**config.mk**
```make
export PLATFORM = asap7
export DESIGN_NAME = mem_access_unit
export DESIGN_NICKNAME = d
export VERILOG_FILES = /design/src/rtl/mem_pkg.sv /design/src/rtl/load_extend.sv /design/src/rtl/mem_access_unit.sv
export SDC_FILE = /design/constraint.sdc
export NUM_CORES = 1
export LEC_CHECK = 0
export BUFFER_PORTS_ARGS = -buffer_cell BUFx4_ASAP7_75t_R
export CAP_MARGIN = 20
export CORE_UTILIZATION = 52
export CORNER = WC
export DETAILED_ROUTE_END_ITERATION = 7
export PLACE_DENSITY = 0.76
export SYNTH_ARGS = -nofsm -noshare
export SYNTH_HDL_FRONTEND = slang
export SYNTH_SLANG_ARGS = --single-unit
```
**constraint.sdc**
```tcl
# times in ps, capacitances in fF
create_clock -name clock -period 1580 [get_ports clock]
set_input_delay 79 -clock clock [delete_from_list [all_inputs] [get_ports clock]]
set_output_delay 79 -clock clock [all_outputs]
set_load 0.5 [all_outputs]
```
**src/rtl/mem_pkg.sv**
```systemverilog
// Shared definitions for the load/store unit: RV32I width codes,
// FSM state encoding and default memory map.
package mem_pkg;

    // Default memory map: first mapped byte and size of the backing memory.
    localparam logic [31:0] BASE_ADDR_DEF = 32'h0100_0000;
    localparam int unsigned MEM_BYTES_DEF = 1000000;

    // RV32I funct3 width codes for loads and stores.
    localparam logic [2:0] F3_B  = 3'b000;
    localparam logic [2:0] F3_H  = 3'b001;
    localparam logic [2:0] F3_W  = 3'b010;
    localparam logic [2:0] F3_BU = 3'b100;
    localparam logic [2:0] F3_HU = 3'b101;

    // IDLE accepts requests; RMW_WR is the write half of a sub-word store.
    typedef enum logic {
        ST_IDLE   = 1'b0,
        ST_RMW_WR = 1'b1
    } state_t;

endpackage

```
**src/rtl/load_extend.sv**
```systemverilog
// Selects the addressed byte/half from a loaded word and sign- or
// zero-extends it according to the RV32I width code.
module load_extend
    import mem_pkg::*;
(
    input  logic [31:0] word,
    input  logic [1:0]  addr_lo,
    input  logic [2:0]  funct3,
    output logic [31:0] result
);

    logic [7:0]  byte_sel;
    logic [15:0] half_sel;

    // Lane select followed by width-dependent extension.
    always_comb begin
        byte_sel = word[7:0];
        case (addr_lo)
            2'd0: byte_sel = word[7:0];
            2'd1: byte_sel = word[15:8];
            2'd2: byte_sel = word[23:16];
            2'd3: byte_sel = word[31:24];
            default: byte_sel = word[7:0];
        endcase
        half_sel = addr_lo[1] ? word[31:16] : word[15:0];

        result = word;
        case (funct3)
            F3_B:    result = {{24{byte_sel[7]}}, byte_sel};
            F3_H:    result = {{16{half_sel[15]}}, half_sel};
            F3_BU:   result = {24'h0, byte_sel};
            F3_HU:   result = {16'h0, half_sel};
            default: result = word;
        endcase
    end

endmodule

```
**src/rtl/mem_access_unit.sv**
```systemverilog
// Load/store unit between execute and a single-ported word memory.
// Loads and word stores complete in one cycle; byte/half stores use a
// two-cycle read-modify-write. Faulting requests never touch memory.
//
// Handshake: a request transfers on a rising edge where req_valid and
// req_ready are both high; upstream holds the request while req_ready is
// low. resp_valid is a single-cycle pulse with no backpressure.
module mem_access_unit
    import mem_pkg::*;
#(
    parameter logic [31:0] BASE_ADDR = BASE_ADDR_DEF,
    parameter int unsigned MEM_BYTES = MEM_BYTES_DEF
) (
    input  logic        clock,
    input  logic        reset,
    input  logic        req_valid,
    output logic        req_ready,
    input  logic        req_is_store,
    input  logic [2:0]  req_funct3,
    input  logic [31:0] req_addr,
    input  logic [31:0] req_wdata,
    input  logic [4:0]  req_rd,
    output logic        resp_valid,
    output logic [31:0] resp_data,
    output logic [4:0]  resp_rd,
    output logic        resp_fault,
    output logic [31:0] mem_address,
    output logic [31:0] mem_wdata,
    input  logic [31:0] mem_rdata,
    output logic        mem_read_write,
    output logic        state_dbg
);

    state_t      state;
    state_t      state_next;

    logic        accept;
    logic        fault;
    logic        misaligned;
    logic        bad_code;
    logic        out_of_range;
    logic        store_word;
    logic        store_rmw;
    logic [32:0] addr_ext;
    logic [32:0] end_addr;
    logic [31:0] aligned_addr;
    logic [31:0] merged;
    logic [31:0] load_result;
    logic [31:0] rmw_addr;
    logic [31:0] rmw_data;

    assign accept       = req_valid & req_ready;
    assign aligned_addr = {req_addr[31:2], 2'b00};
    assign addr_ext     = {1'b0, req_addr};
    // 33-bit end address so addresses near 4 GiB cannot wrap the range test.
    assign end_addr     = {1'b0, BASE_ADDR} + 33'(MEM_BYTES);

    // Fault classification of the presented request.
    always_comb begin
        misaligned   = 1'b0;
        bad_code     = 1'b0;
        out_of_range = 1'b0;
        if ((req_funct3 == F3_H || req_funct3 == F3_HU) && req_addr[0])
            misaligned = 1'b1;
        if (req_funct3 == F3_W && req_addr[1:0] != 2'b00)
            misaligned = 1'b1;
        if (req_funct3 == 3'b011 || req_funct3 == 3'b110 || req_funct3 == 3'b111)
            bad_code = 1'b1;
        if (req_is_store && (req_funct3 == F3_BU || req_funct3 == F3_HU))
            bad_code = 1'b1;
        if (req_addr < BASE_ADDR || (addr_ext + 33'd3) >= end_addr)
            out_of_range = 1'b1;
        fault = misaligned | bad_code | out_of_range;
    end

    assign store_word = accept & req_is_store & ~fault & (req_funct3 == F3_W);
    assign store_rmw  = accept & req_is_store & ~fault & (req_funct3 != F3_W);

    // Merge the low byte/half of the store data into the word just read.
    always_comb begin
        merged = mem_rdata;
        if (req_funct3 == F3_B) begin
            case (req_addr[1:0])
                2'd0: merged[7:0]   = req_wdata[7:0];
                2'd1: merged[15:8]  = req_wdata[7:0];
                2'd2: merged[23:16] = req_wdata[7:0];
                2'd3: merged[31:24] = req_wdata[7:0];
                default: merged = mem_rdata;
            endcase
        end else if (req_addr[1]) begin
            merged[31:16] = req_wdata[15:0];
        end else begin
            merged[15:0] = req_wdata[15:0];
        end
    end

    load_extend u_load_extend (
        .word    (mem_rdata),
        .addr_lo (req_addr[1:0]),
        .funct3  (req_funct3),
        .result  (load_result)
    );

    // State register; reset abandons any pending RMW write.
    always_ff @(posedge clock) begin
        if (reset)
            state <= ST_IDLE;
        else
            state <= state_next;
    end

    // Next-state logic: only a good sub-word store leaves IDLE.
    always_comb begin
        state_next = state;
        case (state)
            ST_IDLE:   if (store_rmw) state_next = ST_RMW_WR;
            ST_RMW_WR: state_next = ST_IDLE;
            default:   state_next = ST_IDLE;
        endcase
    end

    // Output logic: handshake and memory port drive per state.
    always_comb begin
        req_ready      = 1'b0;
        mem_address    = aligned_addr;
        mem_wdata      = req_wdata;
        mem_read_write = 1'b1;
        case (state)
            ST_IDLE: begin
                req_ready      = ~reset;
                mem_address    = store_word ? req_addr : aligned_addr;
                mem_wdata      = req_wdata;
                mem_read_write = ~store_word;
            end
            ST_RMW_WR: begin
                req_ready      = 1'b0;
                mem_address    = rmw_addr;
                mem_wdata      = rmw_data;
                mem_read_write = reset;
            end
            default: begin
                req_ready      = 1'b0;
                mem_read_write = 1'b1;
            end
        endcase
    end

    assign state_dbg = state;

    // Capture the merged word and its aligned address for the write cycle.
    always_ff @(posedge clock) begin
        if (reset) begin
            rmw_addr <= 32'h0;
            rmw_data <= 32'h0;
        end else if (store_rmw) begin
            rmw_addr <= aligned_addr;
            rmw_data <= merged;
        end
    end

    // Response pulse: one cycle after acceptance, or after the RMW write.
    always_ff @(posedge clock) begin
        if (reset) begin
            resp_valid <= 1'b0;
            resp_fault <= 1'b0;
            resp_data  <= 32'h0;
            resp_rd    <= 5'd0;
        end else begin
            resp_valid <= 1'b0;
            resp_fault <= 1'b0;
            resp_data  <= 32'h0;
            resp_rd    <= 5'd0;
            if (state == ST_RMW_WR) begin
                resp_valid <= 1'b1;
            end else if (accept) begin
                if (fault) begin
                    resp_valid <= 1'b1;
                    resp_fault <= 1'b1;
                end else if (!req_is_store) begin
                    resp_valid <= 1'b1;
                    resp_data  <= load_result;
                    resp_rd    <= req_rd;
                end else if (req_funct3 == F3_W) begin
                    resp_valid <= 1'b1;
                end
            end
        end
    end

endmodule

```
Yosys cells after proc, flatten, opt, wreduce, memory -nomap -nowiden. Index checks and enable logic that the tools add are counted. Widths: inputs -> output; s select.

Bits in registers: 102. Input bits: 108. Output and inout bits: 106.

$add $sub $neg: 1. Magnitude comparators: 2. Eq/ne operators: 11. Multiplexer cells: 28. Bitwise logic cells: 12. Reduce and logical (&&, ||, !) cells: 13.

Operator list (number): $pmux 32 s2 (2); $pmux 32 s4 (1); $mux 16 (3); $add 32x2->33 const B (1); $ge 33x25->1 const B (1); $lt 32x25->1 const B (1); $mux 32 (1); $mux 8 (4); $pmux 8 s4 (1); $eq 3x3->1 const B (4); $mux 1 (12); $eq 3x2->1 const B (2); $pmux 1 s2 (3); $and 1x1->1 (5); $logic_or 1x1->1 (5); $not 1->1 (5); $reduce_or 5->1 (1); $eq 2x2->1 const B (2); $eq 3x1->1 const B (1); $logic_and 1x1->1 (3); $logic_not 3->1 (1); $ne 3x2->1 const B (1); $reduce_or 3->1 (1); $eq 2x1->1 const B (1); 4 further kinds (5).

Longest topological paths before layout. Gate-level depths: netlist of run 1.

Word-level depth: 12. Gate-level depth with buffers: 10. Depth with buffers taken out: 7.

Cells and area by module. From an unflattened synthesis of run 1, not the netlist that was laid out.

Cell total of the unflattened synthesis: 807. Area, all modules: 96.461 um^2.

Modules (own cells, without submodules): mem_access_unit (instances 1, cells each 714, area each 86.386 um^2); load_extend (instances 1, cells each 93, area each 10.075 um^2).

Least setup slack after synthesis of run 1. OpenSTA, ideal clock, no wires.

Kind: input to register. From: in req_addr[12]. To: reg rmw_addr[10]. Library setup time: 9.2 ps. Arrival: 628.7 ps. Data required time: 1570.8 ps. Setup slack: 942.1 ps. Stages: 9. Cells stage by stage: AND4x2 -> AND4x1 -> BUFx3 -> AND4x1 -> XNOR2x2 -> OR5x1 -> OR4x2 -> BUFx6f -> AO21x2.

Word-level cells in the longest chain between the ends: 8.

Ends and longest elaborated chain: start: declaration (RTL line mem_access_unit.sv:20) `input logic [31:0] req_addr,`; $add 32x2->33 (RTL line mem_access_unit.sv:71) `if (req_addr < BASE_ADDR || (addr_ext + 33'd3) >= end_addr)`; $ge 33x25->1 (RTL line mem_access_unit.sv:71); $logic_or 1x1->1 * (RTL line mem_access_unit.sv:71); $mux 1 * (RTL line mem_access_unit.sv:71); $or 1x1->1 * (RTL line mem_access_unit.sv:73) `fault = misaligned | bad_code | out_of_range;`; $not 1->1 * (RTL line mem_access_unit.sv:77) `assign store_rmw = accept & req_is_store & ~fault & (req_funct3 != F3_W);`; $and 1x1->1 * (2 in a row) (RTL line mem_access_unit.sv:77); end signal: assignment (RTL line mem_access_unit.sv:156) `rmw_addr <= aligned_addr;`; end: declaration (RTL line mem_access_unit.sv:49) `logic [31:0] rmw_addr;`.

Every way passes the cells marked *; elsewhere a longest branch is shown, timed or not. A chain may end at the register's enable or synchronous reset.

Worst setup path after layout of run 1.
From: in req_addr[1]. To: out mem_read_write.

Word-level cells in the longest chain between the ends: 10.

Ends and longest elaborated chain: $add 32x2->33 or $reduce_bool 2->1 (tied branches) (RTL line mem_access_unit.sv:71, mem_access_unit.sv:65); $ge 33x25->1 or $logic_and 1x1->1 (tied branches) (RTL line mem_access_unit.sv:71, mem_access_unit.sv:65); $logic_or 1x1->1 or $mux 1 (tied branches) (RTL line mem_access_unit.sv:71, mem_access_unit.sv:65); $mux 1 or $or 1x1->1 (tied branches) (RTL line mem_access_unit.sv:71, mem_access_unit.sv:73); $or 1x1->1 * (RTL line mem_access_unit.sv:73); $not 1->1 * (RTL line mem_access_unit.sv:76) `assign store_word = accept & req_is_store & ~fault & (req_funct3 == F3_W);`; $and 1x1->1 * (2 in a row) (RTL line mem_access_unit.sv:76); $not 1->1 * (RTL line mem_access_unit.sv:133) `mem_read_write = ~store_word;`; $pmux 1 s2 * (RTL line mem_access_unit.sv:128) `case (state)`; end: declaration (RTL line mem_access_unit.sv:30) `output logic mem_read_write,`.

Marked as above.

==> impl_metrics.json, run 1 <==
{
  "maxSlewHeadroom_pct": 9.14,
  "postRouteAntennaNets": 0,
  "cap_viol_max_count": 0,
  "die_w_um": 16.4,
  "synth.avg_cell_area_um2": 0.117,
  "clockRootBuffer": "BUFx4",
  "fp-row-count": 52,
  "setup_viol": 0,
  "use_m4_pct": 4.34,
  "critPathArrivalTime_ps": 694,
  "synth_top_area_share_pct": 27.7,
  "antenna_cells": 0,
  "gp_congestion": 0.594,
  "syn_inst": 921,
  "cts_resized": 0,
  "grt_max_degree": 53,
  "grt.busiest_layer": "M2",
  "hold_violations": 0,
  "reg2reg_setup_slack_ps": 903,
  "overflow": 0,
  "critPathMaxFanout": 45,
  "post-cts-setup-buffers": 0,
  "ys_seq_elements": 102,
  "worstSetupPathType": "in2out",
  "postCtsHoldBufs": 0,
  "drc": 0,
  "cts_buffer_depth": 2,
  "port-buffer-count": 211,
  "ys.flop_type": "DFFHQNx1",
  "h-tree-depth": 3,
  "synthToLayoutAreaGrowth_pct": 19.8,
  "r2r_start": "state_dbg$_SDFF_PP0_",
  "totalWireLength_um": 2680,
  "worst_skew_pair.late_latency_ps": 99,
  "worstRegToRegCells": 6,
  "grtUsageTotal_pct": 12.1,
  "ys_types": 40,
  "p_leak_nw": 1640,
  "clock_skew_ps": 5.31,
  "holdPathEnd": "resp_rd[2]$_SDFF_PP0_",
  "total_power_mw": 0.133,
  "cts-buffers-inserted": 9,
  "core-area_um2": 201,
  "drive_gt1_share_pct": 40.5,
  "clk_pin_slew_ps": 53,
  "cts_sinks": 102,
  "fmax_mhz": 1290,
  "drv_slew": 0,
  "hold_path_depth": 3,
  "synthArstFlopShare_pct": 0,
  "critPathRequiredTime_ps": 1501,
  "initial_utilization_pct": 53.4,
  "synthesis.area_um2": 107,
  "post-route-period-util_pct": 49.0,
  "drt_iter0_markers": 265,
  "placed_area_um2": 126,
  "critPathLaunchType": "primary input",
  "synth_top_area_cell": "DFFHQNx1",
  "place_ws_ps": 721,
  "r2r_end": "rmw_addr[12]$_SDFFE_PP0P_",
  "peakVddDrop_mv": 0.483,
  "ioPinCount": 214,
  "fin_setup_tns_ps": 0,
  "vias": 8855,
  "dp_hpwl_um": 2080,
  "first_pass_iters": 4,
  "status": "completed",
  "synthTopCellsByArea": "DFFHQNx1, NOR2x1, AO21x1",
  "wl_per_cell_um": 2.27,
  "grt_use_m3_pct": 24.5,
  "netlist_top_cells_count": "NOR2x1, DFFHQNx1, INVx1",
  "final_area_um2": 129,
  "ys_seq_area_share_pct": 27.7,
  "p_per_area_nw_per_um2": 1030,
  "grt_pass1_vias": 8275,
  "finalCriticalPeriod_ps": 773,
  "grt_first_pass_wirelength_um": 4150,
  "yosysWarnings": 1,
  "worst_pin_slew_ps": 291,
  "cp-startpoint": "req_addr[1]",
  "end_kind": "output pin",
  "dieArea_um2": 268,
  "hp-start": "req_rd[2]",
  "final_nets": 1178,
  "rsz0062_at_grt": "no",
  "setup_ws_ps": 807,
  "grt.m2_usage_pct": 25.9,
  "cts_tree": "done",
  "post_drt_via_cell_ratio": 7.51,
  "die_h_um": 16.4,
  "synth_most_common_cell": "NOR2x1",
  "hp-class": "in2reg"
}
-- how the worst max path moves through the flow --
stage          cells past startpoint                   endpoint  slack [ps]
6_report                           9             mem_read_write         807
5_1_grt                            9             mem_read_write         794
4_1_cts                            9             mem_read_write         816
3_5_place_dp                       9   rmw_addr[9]$_SDFFE_PP0P_         721
3_3_place_gp                       9  rmw_addr[15]$_SDFFE_PP0P_         727
2_1_floorplan                      9  rmw_addr[10]$_SDFFE_PP0P_         942
-- critical path, stage by stage --
cell     delay (ps)
BUFx4            62
OA211x2          76
AND3x4           69
AND3x1           62
XNOR2x2          50
AO21x2          107
AND3x1           91
AOI22x1          26
BUFx4            54
-- flip-flops by register name, indices dropped and copies added, names as in the netlist --
| register | count |
|---|---|
| resp_valid | 1 |
| resp_rd | 5 |
| rmw_addr | 30 |
| resp_fault | 1 |
| state_dbg | 1 |
| rmw_data | 32 |
| resp_data | 32 |
-- metal layers --
metal | wire (um) | up-vias
M4 | 329 | 149
M7 | 0 | -
M2 | 908 | 4548
M6 | 0 | 0
M3 | 1310 | 632
M5 | 129 | 0
M1 | - | 3526
-- stage by stage --
| step | cells | util, % | hold slack, ps |
|---|---|---|---|
| finish | 1179 | 64.0 | 8.81 |
| global route | 1179 | 64.0 | 3.64 |
| CTS | 1179 | 64.0 | 6.12 |
| detailed placement | 1163 | 62.6 | 87.4 |
| global placement | 1163 | 62.6 | 87.3 |
| floorplan | 922 | - | 85.3 |
-- cell usage in the layout (no fill, tap or decap), drive strengths merged, types with 6 or more instances in the layout --
cell type and n:
XNOR2 6, AND3 53, OR5 13, BUF 230
OR3 8, AND4 18, OR2 22, OR4 7
AO21 106, INV 91, NAND2 46, AOI21 29
AOI221 9, DFFHQN 102, AOI211 7, OA211 17
AO221 8, NAND3 6, OAI21 9, OAI22 10
NOR2 112, OA21 46, AND5 49, AND2 50
-- final cells by class --
class / count / area (um^2)
multi-input combinational: 647 / 66.9
tie: 2 / 0.0875
clock inverter: 5 / 1.22
inverter: 89 / 3.94
sequential: 102 / 29.8
fill: 1147 / 72.3
tap: 104 / 3.03
timing repair buffer: 219 / 22.1
clock buffer: 11 / 1.56
-- kinds of logic (layout without fill, tap and decap cells) --
family	after synthesis	in the layout	synth area share, %
buffers and inverters	171	324	9.96
AND/OR/NAND/NOR	389	389	35.0
XOR/XNOR	8	8	1.20
AO/OA/AOI/OAI	250	250	26.1
flip-flops	102	102	27.7
other	1	2	0.0408
-- power by group --
part           internal, mW  switching, mW
sequential           0.0597      0.0000223
clock                0.0174         0.0235
combinational        0.0162         0.0142
No activity file was read; power rests on OpenSTA's default activity.
==> run 2: changes to the inputs <==
--- a/config.mk
+++ b/config.mk
@@ -5,12 +5,13 @@
 export SDC_FILE = /design/constraint.sdc
 export NUM_CORES = 1
 export LEC_CHECK = 0
+export ABC_AREA = 1
 export BUFFER_PORTS_ARGS = -buffer_cell BUFx4_ASAP7_75t_R
 export CAP_MARGIN = 20
 export CORE_UTILIZATION = 52
 export CORNER = WC
 export DETAILED_ROUTE_END_ITERATION = 7
-export PLACE_DENSITY = 0.76
+export PLACE_DENSITY = 0.74
 export SYNTH_ARGS = -nofsm -noshare
 export SYNTH_HDL_FRONTEND = slang
 export SYNTH_SLANG_ARGS = --single-unit
==> constraint.sdc (replaced) <==
# times in ps, capacitances in fF
create_clock -name clock -period 725 [get_ports clock]
set_input_delay 36.25 -clock clock [delete_from_list [all_inputs] [get_ports clock]]
set_output_delay 36.25 -clock clock [all_outputs]
set_load 0.5 [all_outputs]
==> impl_metrics.json, run 2 <==
{
  "grt_max_degree": 76,
  "p_sw_mw": 0.101,
  "critPathLaunchType": "primary input",
  "fin_setup_tns_ps": 0,
  "ys_seq_elements": 102,
  "final_cells": 1509,
  "status": "completed",
  "cts_tree": "done",
  "combPwrFrac_pct": 29.4,
  "final_util_pct": 63.9,
  "swShare_pct": 33.5,
  "total_power_mw": 0.302,
  "hp-class": "in2reg",
  "drt_iter0_markers": 258,
  "placed_area_um2": 152,
  "h-tree-depth": 3,
  "post-cts-setup-buffers": 0,
  "layout_common_cells": "BUFx4, INVx1, AO21x1",
  "pwr-share-seq_pct": 43.2,
  "wl_per_cell_um": 2.16,
  "synthToLayoutAreaGrowth_pct": 20.5,
  "p_leak_nw": 1880,
  "maxSlewHeadroom_pct": 25.8,
  "synthesis.area_um2": 131,
  "synthArstFlopShare_pct": 0,
  "first_pass_iters": 4,
  "fp-row-count": 58,
  "gp_congestion": 0.613,
  "rsz0062_at_grt": "no",
  "end_kind": "output pin",
  "overflow": 0,
  "drive_gt1_share_pct": 34.0,
  "critPathRequiredTime_ps": 689,
  "synth_top_area_cell": "DFFHQNx1",
  "peakVddDrop_mv": 1.35,
  "synth_most_common_cell": "INVx1",
  "die_w_um": 17.9,
  "ioPinCount": 214,
  "drc": 0,
  "hold_violations": 0,
  "ys.flop_type": "DFFHQNx1",
  "netlist_top_cells_count": "INVx1, AO21x1, NOR2x1",
  "finalCriticalPeriod_ps": 645,
  "postCtsHoldBufs": 38,
  "dieArea_um2": 320,
  "critPathMaxFanout": 6,
  "postRouteAntennaNets": 0,
  "totalWireLength_um": 3260,
  "grt_pass1_vias": 9812,
  "setup_viol": 0,
  "clk_pin_slew_ps": 53,
  "critPathArrivalTime_ps": 608,
  "antenna_cells": 0,
  "final_nets": 1496,
  "cts_sinks": 102,
  "syn_inst": 1177,
  "clockPowerShare_pct": 27.4,
  "worst_skew_pair.late_latency_ps": 102,
  "clockRootBuffer": "BUFx4",
  "grtUsageTotal_pct": 12.0,
  "drv_slew": 0,
  "synth.avg_cell_area_um2": 0.112,
  "p_int_mw": 0.199,
  "core-area_um2": 248,
  "yosysWarnings": 1,
  "fmax_mhz": 1550,
  "p_per_area_nw_per_um2": 1910,
  "initial_utilization_pct": 53.0,
  "worstSetupPathType": "in2out",
  "cpMaxStageDelayCell": "NAND2x2",
  "cap_viol_max_count": 0,
  "cts_buffer_depth": 2,
  "critical_path.cell_chain": "BUFx2 -> BUFx4 -> NAND2x1 -> NOR2x1 -> NAND2x2 -> NOR2x1 -> NAND2x1 -> XNOR2x2 -> NAND2x1 -> NOR2x1 -> NAND2x1 -> NOR2x1 -> OR3x1 -> OA21x2 -> BUFx4",
  "synthTopCellsByArea": "DFFHQNx1, AO21x1, NOR2x1",
  "post_drt_via_cell_ratio": 7.01,
  "ys_types": 35,
  "post-route-period-util_pct": 88.9,
  "final_area_um2": 158,
  "grt_first_pass_wirelength_um": 4990,
  "die_h_um": 17.9,
  "cts_resized": 0,
  "dp_hpwl_um": 2490,
  "ys_seq_area_share_pct": 22.6,
  "vias": 10600,
  "synth_top_area_share_pct": 22.6,
  "worst_pin_slew_ps": 237,
  "port-buffer-count": 211,
  "reg_top3": "resp_data (32), rmw_data (32), rmw_addr (30)",
  "cts-buffers-inserted": 9,
  "dp.cells": 1440,
  "final_common_cell": "BUFx4",
  "clock_skew_ps": 7.82,
  "cpPeakStageDelay_ps": 61
}
==> run 2: changes by cell type after synthesis, sizes merged, moves of 32 or more <==
cell	before	now
AND2	50	83
AND3	53	20
AND5	49	0
AO21	106	165
INV	89	173
NAND2	46	92
NAND3	6	72
NOR2	112	153
OA21	46	14
OAI21	9	76
==> run 2: worst max-delay path: cells and delay by family <==
family | cells | cell delay [ps]
buffers and inverters | 3 | 106
AOI/OAI and AO/OA | 1 | 30
xor gates and xnor gates | 1 | 60
and+or+nand+nor | 10 | 372
==> run 2: area by class of cell <==
type	count	area (um^2)
Clock inverter	7	1.92
Clock buffer	9	0.919
Fill cell	1424	89.4
Sequential cell	102	29.8
Tap cell	116	3.38
Tie cell	2	0.0875
Multi-Input combinational cell	814	87.3
Inverter	173	7.63
Timing Repair Buffer	286	27.4
==> run 2: worst paths after layout <==
| kind | from | end | slack, ps | cells after the start |
|---|---|---|---|---|
| min reg2reg | rmw_addr[24]$_SDFFE_PP0P_ | rmw_addr[24]$_SDFFE_PP0P_ | 82 | 1 |
| max reg2reg | state_dbg$_SDFF_PP0_ | resp_data[9]$_SDFF_PP0_ | 228 | 4 |
| min | req_addr[5] | rmw_addr[5]$_SDFFE_PP0P_ | 6 | 4 |
| max | req_addr[4] | mem_read_write | 80 | 15 |
==> run 2: power groups by stage <==
stage / clock [mW] / sequential (mW) / combinational (mW)
floorplan: 0 / 0.136 / 0.0555
detailed placement: 0 / 0.136 / 0.0846
CTS: 0.0843 / 0.130 / 0.0876
global route: 0.0885 / 0.131 / 0.0925
finish: 0.0830 / 0.130 / 0.0889
global placement: 0 / 0.136 / 0.0846
==> run 2: per-layer routing <==
metal  up-vias  share of wire (%)  global-route usage (%)  wire, um
M2        5578                 36                    26.7      1160
M6           0                  0                       0         0
M7           -                  0                       0         0
M1        4216                  -                       -         -
M5           2                3.4                    2.73       110
M4         131                 11                    3.98       365
M3         658                 50                    25.0      1620
==> run 2: through the flow <==
step	worst slack (ps)	hold WS, ps
floorplan	159	47.2
global placement	62.9	80.8
detailed placement	56.8	81.7
CTS	82.0	0.0306
global route	53.3	0.0103
finish	80.3	6.15
==> run 2: cells by family after synthesis <==
family,synth area share (%)
AND/OR/NAND/NOR,35.7
AO/OA/AOI/OAI,29.1
buffers and inverters,10.9
flip-flops,22.6
XOR/XNOR,1.72
other,0.0333
==> run 3: changes to the inputs <==
--- a/config.mk
+++ b/config.mk
@@ -11,6 +11,7 @@
 export CORE_UTILIZATION = 52
 export CORNER = WC
 export DETAILED_ROUTE_END_ITERATION = 7
+export GPL_TIMING_DRIVEN = 0
 export PLACE_DENSITY = 0.74
 export SYNTH_ARGS = -nofsm -noshare
 export SYNTH_HDL_FRONTEND = slang
==> impl_metrics.json, run 3 (synthesis results as in run 2) <==
{
  "final_nets": 1529,
  "finalCriticalPeriod_ps": 656,
  "rsz0062_at_grt": "no",
  "end_kind": "output pin",
  "h-tree-depth": 3,
  "cts-buffers-inserted": 9,
  "core-area_um2": 248,
  "critPathRequiredTime_ps": 689,
  "port-buffer-count": 195,
  "path_delay_family": "simple AND/OR/NAND/NOR gates",
  "worstSetupPathType": "in2out",
  "drv_slew": 0,
  "grt_first_pass_wirelength_um": 5230,
  "drc": 0,
  "reg_top3": "resp_data (32), rmw_data (32), rmw_addr (30)",
  "worst_pin_slew_ps": 136,
  "cts_sinks": 102,
  "fmax_mhz": 1520,
  "clockRootBuffer": "BUFx4",
  "postRouteAntennaNets": 0,
  "maxSlewHeadroom_pct": 57.5,
  "post-cts-setup-buffers": 0,
  "initial_utilization_pct": 53.0,
  "status": "completed",
  "p_per_area_nw_per_um2": 1890,
  "p_leak_nw": 1930,
  "vias": 10900,
  "crit_buf_inv": 3,
  "overflow": 0,
  "cts_tree": "done",
  "peakVddDrop_mv": 1.59,
  "dieArea_um2": 320,
  "clock_skew_ps": 5.16,
  "critPathLaunchType": "primary input",
  "seq_area_um2": 29.7,
  "grt_pass1_vias": 10200,
  "total_power_mw": 0.302,
  "fin_setup_tns_ps": 0,
  "ioPinCount": 214,
  "critPathArrivalTime_ps": 620,
  "drive_gt1_share_pct": 35.2,
  "synthToLayoutAreaGrowth_pct": 21.6,
  "critPathMaxFanout": 6,
  "final_common_cell": "BUFx4",
  "gp_congestion": 0.590,
  "setup_viol": 0,
  "post_drt_via_cell_ratio": 7.04,
  "post-route-period-util_pct": 90.5,
  "hold_violations": 0,
  "n_fill_cell": 1442,
  "cap_viol_max_count": 0,
  "layout_common_cells": "BUFx4, INVx1, AO21x1",
  "cpPeakStageDelay_ps": 61,
  "cpMaxStageDelayCell": "NAND2x2",
  "grt_max_degree": 19,
  "die_w_um": 17.9,
  "antenna_cells": 0,
  "die_h_um": 17.9,
  "hp-class": "in2reg",
  "fp-row-count": 58,
  "wl_per_cell_um": 2.22,
  "clk_pin_slew_ps": 52,
  "first_pass_iters": 4,
  "grtUsageTotal_pct": 12.7,
  "critical_path.cell_chain": "BUFx2 -> BUFx4 -> NAND2x1 -> NOR2x1 -> NAND2x2 -> NOR2x1 -> NAND2x1 -> XNOR2x2 -> NAND2x1 -> NOR2x1 -> NAND2x1 -> NOR2x1 -> OR3x1 -> OA21x2 -> BUFx4",
  "totalWireLength_um": 3420,
  "drt_iter0_markers": 88,
  "multi_input_comb_area_um2": 87.3,
  "worst_skew_pair.late_latency_ps": 97,
  "dp_hpwl_um": 2800,
  "cts_buffer_depth": 2
}
## run 3: changes by cell type in the layout (fill, tap and decap cells not counted), sizes merged
cell     before  now
BUF         295  329
CKINVDC       5    2
INV         175  176
## run 3: through the flow
stage	setup slack [ps]	util [%]	cells	cell area [um^2]	hold slack, ps
after floorplan	159	-	1178	131	47.2
after CTS	70.2	64.3	1536	159	1.24
after global placement	72.8	62.4	1489	155	80.3
after detailed placement	70.9	62.4	1489	155	80.8
after global routing	46.8	64.5	1541	160	0.0831
final	68.6	64.5	1541	160	5.95
## run 3: final cells by class
type | count | area share, %
Clock buffer | 10 | 0.849
Clock inverter | 5 | 0.602
Tap cell | 116 | 2.12
Inverter | 173 | 4.74
Sequential cell | 102 | 18.6
Timing Repair Buffer | 232 | 14.1
Multi-Input combinational cell | 814 | 54.6
Buffer | 87 | 4.24
Tie cell | 2 | 0.0548
## run 3: path summary, 6_finish.rpt
check                             from                        end  slack, ps  cells past startpoint
min                        req_addr[8]   rmw_addr[8]$_SDFFE_PP0P_          6                      4
max reg2reg       state_dbg$_SDFF_PP0_  rmw_data[12]$_SDFFE_PP0P_        276                      7
min reg2reg  rmw_addr[24]$_SDFFE_PP0P_  rmw_addr[24]$_SDFFE_PP0P_         80                      1
max                        req_addr[4]             mem_read_write         69                     15
## run 3: where the power goes
group | total (mW) | internal [mW] | switching [mW] | leakage [nW]
clock | 0.0825 | 0.0329 | 0.0495 | 35.1
sequential | 0.130 | 0.130 | 0.0000651 | 256
combinational | 0.0896 | 0.0430 | 0.0449 | 1640
total | 0.302 | 0.206 | 0.0945 | 1930
## run 3: repair_timing
item | in CTS | in global routing
hold buffers | 32 | 5
resized for setup | 0 | 0
endpoints found under the hold margin | 26 | 5
## run 3: layer usage
metal | vias up | routed length [um] | GRT usage [%]
M6 | 0 | 0 | 0
M7 | - | 0 | 0
M1 | 4284 | - | -
M3 | 672 | 1730 | 27.6
M2 | 5764 | 1200 | 27.1
M4 | 130 | 375 | 4.25
M5 | 2 | 111 | 2.61
## run 3: worst register-to-register path, stage by stage, from the launching register on
cell and delay (ps):
DFFHQNx1 81, BUFx2 52, AND3x1 35, BUFx2 55, INVx1 68, BUFx2 86, OAI21x1 31, AOI21x1 20
